$ cat src/rtl/mem_arbiter.sv
// Round-robin arbiter sharing one memory_unit port among NUM_REQ requesters.
// Sequences each transaction (issue, busy, done) and guards it with a watchdog.
module mem_arbiter #(
  parameter int NUM_REQ = 5,
  parameter int ADDR_W  = 10,
  parameter int DATA_W  = 16,
  parameter int TIMEOUT = 255
) (
  input  logic                       clk,
  input  logic                       rst,
  input  logic [NUM_REQ-1:0]         req,
  input  logic [2*NUM_REQ-1:0]       func_in,
  input  logic [ADDR_W*NUM_REQ-1:0]  addr1_in,
  input  logic [ADDR_W*NUM_REQ-1:0]  addr2_in,
  input  logic [DATA_W*NUM_REQ-1:0]  wdata_in,
  output logic [NUM_REQ-1:0]         gnt,
  output logic [NUM_REQ-1:0]         done,
  output logic [$clog2(NUM_REQ)-1:0] grant_id,
  output logic [1:0]                 mem_func,
  output logic                       mem_execute,
  output logic [ADDR_W-1:0]          address1,
  output logic [ADDR_W-1:0]          address2,
  output logic [DATA_W-1:0]          write_data,
  input  logic                       mem_ready,
  output logic                       timeout_err
);
  localparam int ID_W = $clog2(NUM_REQ);
  localparam logic [7:0] TO_LAST = 8'(TIMEOUT - 1);

  typedef enum logic [2:0] {IDLE, ISSUE, WAIT_BUSY, WAIT_DONE, RELEASE} state_t;

  state_t            state_reg;
  logic [NUM_REQ-1:0] gnt_reg;
  logic [NUM_REQ-1:0] done_reg;
  logic [ID_W-1:0]    id_reg;
  logic [ID_W-1:0]    ptr_reg;
  logic               exec_reg;
  logic               terr_reg;
  logic [7:0]         cnt_reg;
  logic [7:0]         cnt_next;

  logic               win_found;
  logic [ID_W-1:0]    win_idx;
  logic [ID_W:0]      cand;

  // First set request strictly after the pointer, wrapping at NUM_REQ-1.
  always_comb begin
    win_found = 1'b0;
    win_idx   = '0;
    cand      = '0;
    for (int k = 1; k <= NUM_REQ; k++) begin
      cand = {1'b0, ptr_reg} + (ID_W+1)'(k);
      if (cand >= (ID_W+1)'(NUM_REQ))
        cand = cand - (ID_W+1)'(NUM_REQ);
      if (!win_found && req[cand[ID_W-1:0]]) begin
        win_found = 1'b1;
        win_idx   = cand[ID_W-1:0];
      end
    end
  end

  assign cnt_next = cnt_reg + 8'd1;

  always_ff @(posedge clk or negedge rst) begin
    if (!rst) begin
      state_reg <= IDLE;
      gnt_reg   <= '0;
      done_reg  <= '0;
      id_reg    <= '0;
      ptr_reg   <= ID_W'(NUM_REQ - 1);
      exec_reg  <= 1'b0;
      terr_reg  <= 1'b0;
      cnt_reg   <= '0;
    end else begin
      done_reg <= '0;
      exec_reg <= 1'b0;
      case (state_reg)
        IDLE: begin
          if (win_found && mem_ready) begin
            gnt_reg   <= NUM_REQ'(1) << win_idx;
            id_reg    <= win_idx;
            ptr_reg   <= win_idx;
            cnt_reg   <= '0;
            exec_reg  <= 1'b1;
            state_reg <= ISSUE;
          end
        end
        ISSUE: state_reg <= WAIT_BUSY;
        WAIT_BUSY, WAIT_DONE: begin
          cnt_reg <= cnt_next;
          if (state_reg == WAIT_DONE && mem_ready) begin
            done_reg  <= gnt_reg;
            state_reg <= RELEASE;
          end else if (cnt_next >= TO_LAST) begin
            // Watchdog expiry lands RELEASE exactly TIMEOUT cycles after ISSUE.
            done_reg  <= gnt_reg;
            terr_reg  <= 1'b1;
            state_reg <= RELEASE;
          end else if (state_reg == WAIT_BUSY && !mem_ready) begin
            state_reg <= WAIT_DONE;
          end
        end
        RELEASE: begin
          gnt_reg   <= '0;
          state_reg <= IDLE;
        end
        default: state_reg <= IDLE;
      endcase
    end
  end

  logic [1:0]        func_sel  [NUM_REQ];
  logic [ADDR_W-1:0] addr1_sel [NUM_REQ];
  logic [ADDR_W-1:0] addr2_sel [NUM_REQ];
  logic [DATA_W-1:0] wdata_sel [NUM_REQ];

  for (genvar gi = 0; gi < NUM_REQ; gi++) begin : g_slice
    assign func_sel[gi]  = gnt_reg[gi] ? func_in[2*gi +: 2]            : '0;
    assign addr1_sel[gi] = gnt_reg[gi] ? addr1_in[ADDR_W*gi +: ADDR_W] : '0;
    assign addr2_sel[gi] = gnt_reg[gi] ? addr2_in[ADDR_W*gi +: ADDR_W] : '0;
    assign wdata_sel[gi] = gnt_reg[gi] ? wdata_in[DATA_W*gi +: DATA_W] : '0;
  end

  // One-hot grant makes the AND-OR reduction a plain mux; no grant gives zeros.
  always_comb begin
    mem_func   = '0;
    address1   = '0;
    address2   = '0;
    write_data = '0;
    for (int i = 0; i < NUM_REQ; i++) begin
      mem_func   = mem_func   | func_sel[i];
      address1   = address1   | addr1_sel[i];
      address2   = address2   | addr2_sel[i];
      write_data = write_data | wdata_sel[i];
    end
  end

  assign gnt         = gnt_reg;
  assign done        = done_reg;
  assign grant_id    = id_reg;
  assign mem_execute = exec_reg;
  assign timeout_err = terr_reg;

endmodule
$ cat config.mk
export PLATFORM = ihp-sg13g2
export DESIGN_NAME = mem_arbiter
export DESIGN_NICKNAME = d
export VERILOG_FILES = /design/src/rtl/mem_arbiter.sv
export SDC_FILE = /design/constraint.sdc
export NUM_CORES = 1
export LEC_CHECK = 0
export BUFFER_PORTS_ARGS = -buffer_cell sg13g2_buf_2
export CORE_MARGIN = 17
export CORE_UTILIZATION = 24
export CTS_CLUSTER_SIZE = 5
export DETAILED_ROUTE_END_ITERATION = 12
export PLACE_DENSITY_LB_ADDON = 0.3
export SYNTH_ARGS = -nofsm -noshare
export SYNTH_HDL_FRONTEND = slang
export SYNTH_SLANG_ARGS = --single-unit
$ cat constraint.sdc
create_clock -name clk -period 2.1 [get_ports clk]
set_input_delay 0.105 -clock clk [delete_from_list [all_inputs] [get_ports clk]]
set_output_delay 0.105 -clock clk [all_outputs]
set_load 0.05 [all_outputs]
---- Word-level counts from Yosys, hierarchy flattened ----
Cells that the tools add are included.
operators by class
  $add $sub $neg .......................... 11
  $lt $le $gt $ge ......................... 11
  eq/ne operators ......................... 6
  shift-type cells ........................ 1
  multiplexer cells ....................... 59
  bitwise operators ....................... 17
  reductions and logical operators ........ 21
operator list
  operator             number
  $mux 10              10
  $mux 16              5
  $or 10x10->10        8
  $or 16x16->16        4
  $mux 3               14
  $ge 4x3->1 const B   5
  $lt 3x4->1 const B   5
  $mux 5               4
  $pmux 8 s2           1
  $bmux 1 s3           5
  $sub 3x3->3 const B  5
  $mux 1               12
  $mux 2               5
  $pmux 5 s2           1
  $pmux 3 s3           1
  $add 3x2->4 const B  2
  $add 3x3->4 const B  2
  $add 8x1->8 const B  1
  $ge 8x8->1 const B   1
  $mux 8               1
  $or 2x2->2           4
  $reduce_and 2->1     4
  $logic_and 1x1->1    7
  $eq 3x2->1 const B   2
  other kinds (12)     17
storage, ports and cells
  flip-flop bits (word level) ............. 29
  input port bits ......................... 198
  output and inout port bits .............. 53
  logic and storage cells ................. 134

---- Longest topological paths before layout ----
Gate-level depths: netlist of run 1.
  depth in word-level cells ............... 21
  depth in mapped cells ................... 11
  mapped depth without buffers ............ 9

---- Worst setup path after synthesis of run 1 ----
No wires, ideal clock.
  kind .................................... flip-flop to flip-flop
  start point ............................. register grant_id[1] (netlist name)
  end point ............................... register gnt_reg[1] (netlist: gnt[1])
  library setup time ...................... 128 ps
  arrival ................................. 1366 ps
  data required time ...................... 1972 ps
  path slack .............................. 607 ps
  cell stages (with the launch flop) ...... 11
  buffers on the path ..................... 2
  period minus slack after synthesis ...... 1493 ps
  path through ............................ dfrbpq_1 > buf_8 > buf_4 > mux4_1 > mux2_1 > or4_1 > o21ai_1 > a221oi_1 > a21o_1 > and2_1 > o21ai_1
RTL lines
  item                  line  RTL
  end signal, assigned  80    gnt_reg <= NUM_REQ'(1) << win_idx;
  end, declared         33    logic [NUM_REQ-1:0] gnt_reg;

==> flow_summary.yaml, run 1 <==
power_and_ir_drop:
  p_sw_mw: 2.144
  swShare_pct: 51.00
  ir_drop_mv: 6.642
  power_frac_clock_pct: 7.1
  p_comb_share_pct: 68.6
  seqPwrFrac_pct: 24.3
  p_int_mw: 2.059
  power.leakage_nw: 893.1
  finalPower_mw: 4.203
  powerDensity_mw_per_mm2: 557.4
yosys:
  yosysMostFrequentCell: "a22oi_1"
  ys_types: 36
  yosysTopAreaCell: "dfrbpq_1"
  synth_top_area_share_pct: 25.28
  synth-main-ff-cell: "dfrbpq_1"
  avgSynthCellArea_um2: 12.41
  synth_area_leaders: "dfrbpq_1 25%, a22oi_1 18%, nand3_1 9.4%"
  synth_warnings: 1
  syn_nets: 620
  synth_area_mm2: 0.005236
  syn-instance-count: 422
  ys_ff_latch: 27
  yosysSeqAreaShare_pct: 25.28
  synth_common_cells: "86 x a22oi_1, 59 x nand2_1, 54 x nand3_1"
critical_path:
  cp_data_arrival_time_ps: 1850
  crit_chain: "buf_1 -> buf_1 -> nor2_2 -> and3_1 -> a21o_1 -> nor4_2 -> a21oi_2 -> nand3_1 -> buf_1 -> nand3_1 -> o21ai_1"
  worst_path_most_repeated_cell: "buf_1"
  startpoint_type: "register"
  cp_top_family: "simple AND/OR/NAND/NOR gates"
  worstSetupPathType: "register to register"
  cp_num_buf_inv: 3
  cp_data_required_time_ps: 2110
  cp_slowest_stage_delay_ps: 220
  slowest_stage: "dfrbpq_1"
  end_kind: "register"
  worstPathMaxFanout: 8
routing:
  dr.first_iter.drc_count: 252
  routed_via_density: 6.158
  drt_first_pass_iters: 5
  ant_nets: 0
  dr_total_vias: 4206
  wl_per_cell_um: 30.29
  finalWirelength_um: 20690
  drc_errors: 0
cts:
  cts_buffer_depth: 2
  clk_pin_slew_ps: 30
  cts_tree: "done"
  cts_resized: 0
  cts_setup_buffers: 0
  clock_sinks: 27
  cts_buffers: 5
  cts-root-buf: "buf_8"
  holdBufCountCts: 0
  htree_levels: 2
  insertion_delay_ps: 140
grt:
  grt_util_metal2_pct: 17.92
  grt_usage_pct: 7.884
  grt_max_degree: 9
  grt_pass1_vias: 4114
  grt.overflow.total: 0
  top_usage_layer: "Metal2"
  use_metal3_pct: 14.00
  metal4_usage_pct: 0
  grt_pass1_wl_um: 29900
  antenna_found_initial: 0
sta:
  relSlewSlack_pct: 88.89
  fin_setup_tns_ps: 0
  fin_hold_ws_ps: 204.9
  finalCritPeriodShare_pct: 87.38
  slew_viol_final: 0
  setup_viol: 0
  rsz0062_at_grt: "false"
  fin_worst_skew_ps: 3.297
  finalCriticalPeriod_ps: 1835
  worst_pin_slew_ps: 278.6
  fmax_mhz: 544.9
  hold_viol_final: 0
  drv_fanout: 0
die:
  nWellTaps: 0
  start_util_pct: 24.74
  fp.dieArea_mm2: 0.03302
  die_w_um: 181.7
  pin_count: 251
  row_count: 38
  die_h_um: 181.7
  fp.coreArea_mm2: 0.02117
final_layout:
  area_growth_syn_to_layout_pct: 44.01
  layout.nets: 882
  antenna_cells: 0
  largest_reg_flops: 8
  utilization_pct: 35.62
  drive_gt1_share_pct: 38.51
placement:
  gp_congestion: 0.6151
  portBuffers: 250
  dp_hpwl_um: 18100
worst_hold_path:
  hold_path_class: "input port to async pin"
status:
  outcome: "finished, final reports clean"
job:
  drv_cap: 0
per-stage QoR:
stage | cell area (um2) | setup WS [ps] | std cells
after global routing | 7541 | 81.99 | 683
after detailed placement | 7417 | 282.7 | 677
final | 7541 | 264.9 | 683
after global placement | 7417 | 328.3 | 677
after CTS | 7541 | 272.5 | 683
after floorplan | 5236 | 606.9 | 422
power groups by stage:
stage                     Sequential, mW  Combinational, mW  Clock, mW
after floorplan                     1.05               2.08          0
final                               1.02               2.89      0.298
after CTS                           1.03               2.86      0.303
after global routing                1.04               3.09      0.318
after detailed placement            1.03               2.85          0
after global placement              1.03               2.85          0
layer usage:
metal	up-vias	wire [um]
Metal1	2100	-
Metal2	1935	9123
Metal3	163	10660
Metal4	8	855
Metal5	-	46
layout by cell type, fill, tap and decap left out, types with 6 or more instances in the layout:
cell type	Yosys	layout
nand3_1	54	54
dfrbpq_1	27	27
or2_1	8	8
nand2b_1	9	9
nor2_1	14	14
and2_1	12	12
buf_1	34	51
a21o_1	8	8
a21oi_1	12	12
o21ai_1	22	22
nand2_1	59	59
inv_1	10	11
nor2b_1	9	9
a221oi_1	7	7
buf_2	4	250
mux2_1	6	6
a22oi_1	86	86
final timing paths:
check / cells after the start / startpoint / slack, ps / end
max reg2reg: 11 / grant_id[0] / 260 / cnt_reg[3]
max in group asynchronous: 2 / rst / 1590 / cnt_reg[4]
max: 11 / grant_id[0] / 260 / cnt_reg[3]
min reg2reg: 1 / timeout_err / 290 / timeout_err
min in group clk: 4 / mem_ready / 260 / state_reg[0]
min: 1 / rst / 200 / cnt_reg[3]
cells by family (layout without fill, tap and decap cells):
kind of cell | after synthesis | in the layout | share of synthesized area (%)
DFF | 27 | 27 | 25.28
xor gates and xnor gates | 6 | 6 | 1.664
buffers and inverters | 57 | 318 | 9.916
and+or+nand+nor | 188 | 188 | 31.72
muxes | 8 | 8 | 3.536
AOI/OAI and AO/OA | 136 | 136 | 27.88
cell type report:
| cell class | count | area [um2] |
|---|---|---|
| clock buffers | 5 | 117.9 |
| inverters | 11 | 61.69 |
| multi-input cells | 338 | 3395 |
| flip-flops and latches | 27 | 1323 |
| fillers | 1416 | 13630 |
| repair buffers | 301 | 2638 |
| clock inverters | 1 | 5.443 |
No activity file was read; power rests on OpenSTA's default activity.
==> run 2, diff against run 1 <==
==> constraint.sdc (replaced) <==
create_clock -name clk -period 2.1 [get_ports clk]
set_input_delay 0.21 -clock clk [delete_from_list [all_inputs] [get_ports clk]]
set_output_delay 0.21 -clock clk [all_outputs]
set_load 0.05 [all_outputs]
==> run 2 against run 1 <==
- combinational power about the same
- register-to-register slack worse by 70 ps
- non-clock buffer count up 2
- critical endpoint is now cnt_reg[6]
==> flow_summary.yaml, run 2 (same netlist as run 1, synthesis figures left out) <==
die:
  start_util_pct: 24.74
  die_w_um: 181.7
  pin_count: 251
  fp.coreArea_mm2: 0.02117
  nWellTaps: 0
  row_count: 38
  fp.dieArea_mm2: 0.03302
  die_h_um: 181.7
routing:
  wl_metal3_um: 10820
  wl_per_cell_um: 30.24
  metal2_length_um: 9052
  drc_errors: 0
  routed_via_density: 6.156
  metal4WireLength_um: 838
  ant_nets: 0
  dr.first_iter.drc_count: 287
  finalWirelength_um: 20710
  dr_total_vias: 4217
  drt_first_pass_iters: 4
power_and_ir_drop:
  finalPower_mw: 4.207
  ir_drop_mv: 9.718
  power.leakage_nw: 894.2
  powerDensity_mw_per_mm2: 556.8
cts:
  holdBufCountCts: 0
  cts-root-buf: "buf_8"
  cts_buffers: 5
  cts_setup_buffers: 0
  insertion_delay_ps: 140
  clock_sinks: 27
  clk_pin_slew_ps: 30
  cts_buffer_depth: 2
  htree_levels: 2
  cts_resized: 0
  cts_tree: "done"
critical_path:
  worstPathMaxFanout: 8
  startpoint_type: "register"
  end_kind: "register"
  cp_data_arrival_time_ps: 1930
  worstSetupPathType: "register to register"
  cp_data_required_time_ps: 2130
job:
  drv_cap: 0
placement:
  pre_cts_ws_ps: 263.6
  portBuffers: 250
  dp_hpwl_um: 18180
  gp_congestion: 0.6077
final_layout:
  final_common_cell: "buf_2"
  layout.nets: 884
  drive_gt1_share_pct: 38.54
  fillCellCount: 1407
  layout_common_cells: "251 x buf_2, 86 x a22oi_1, 59 x nand2_1, 54 x nand3_1, 52 x buf_1"
  largest_reg_flops: 8
  utilization_pct: 35.70
  area_growth_syn_to_layout_pct: 44.32
  antenna_cells: 0
sta:
  worst_pin_slew_ps: 316.3
  fin_setup_tns_ps: 0
  fin_worst_skew_ps: 2.511
  fin_hold_ws_ps: 277.5
  setup_viol: 0
  rsz0062_at_grt: "false"
  relSlewSlack_pct: 87.38
  drv_fanout: 0
  hold_viol_final: 0
  fmax_mhz: 524.0
  finalCritPeriodShare_pct: 90.88
  slew_viol_final: 0
  finalCriticalPeriod_ps: 1908
  finalWorstSetupSlack_ps: 191.6
grt:
  grt_usage_pct: 7.863
  grt.overflow.total: 0
  antenna_found_initial: 0
  grt_max_degree: 9
  grt_pass1_vias: 4145
  grt_pass1_wl_um: 30050
status:
  outcome: "finished, final reports clean"
worst_hold_path:
  hold_path_class: "input port to async pin"
==> run 2: cell types whose count changed in the layout (fill, tap and decap cells not counted), sizes merged <==
cell / before / now
buf: 306 / 308
==> run 2: worst paths after layout <==
kind                        startpoint      endpoint  slack [ps]  depth (start not counted)
max reg2reg                 ptr_reg[2]    cnt_reg[6]         190                         10
min reg2reg                timeout_err   timeout_err         290                          1
max in group asynchronous          rst  state_reg[1]        1340                          3
min in group clk           timeout_err   timeout_err         290                          1
max                         ptr_reg[2]    cnt_reg[6]         190                         10
min                                rst   grant_id[0]         280                          1
==> run 2: stage by stage <==
stage          cell area (um2)  instances
3_5_place_dp              7434        679
6_report                  7557        685
4_1_cts                   7557        685
2_1_floorplan             5236        422
3_3_place_gp              7434        679
5_1_grt                   7557        685
==> run 2: area by class of cell <==
class                           instances  area (um2)  share of cell area, %
Clock buffer                            5       117.9                  1.561
Multi-Input combinational cell        338        3395                  44.92
Timing Repair Buffer                  303        2654                  35.13
Sequential cell                        27        1323                  17.50
Clock inverter                          1       5.443                0.07203
Inverter                               11       61.69                 0.8163
==> run 2: power breakdown <==
part	total (mW)	internal [mW]	switching (mW)
logic	2.89	0.973	1.91
registers	1.03	0.911	0.120
clock network	0.290	0.177	0.112
==> run 2: layer usage <==
metal	vias up	global-route usage, %	share of wire [%]
Metal1	2106	-	-
Metal2	1979	17.32	44
Metal3	128	14.29	52
Metal4	4	0.1355	4.0
Metal5	-	0	0.029
==> run 2: worst max-delay path, stage by stage (launching register included) <==
cell	delay [ps]
dfrbpq_1	220
buf_1	190
buf_1	160
o21ai_1	70
a221oi_1	300
nor4_2	130
a21oi_2	110
nand3_1	260
buf_1	210
nand3_1	90
nand2b_1	50
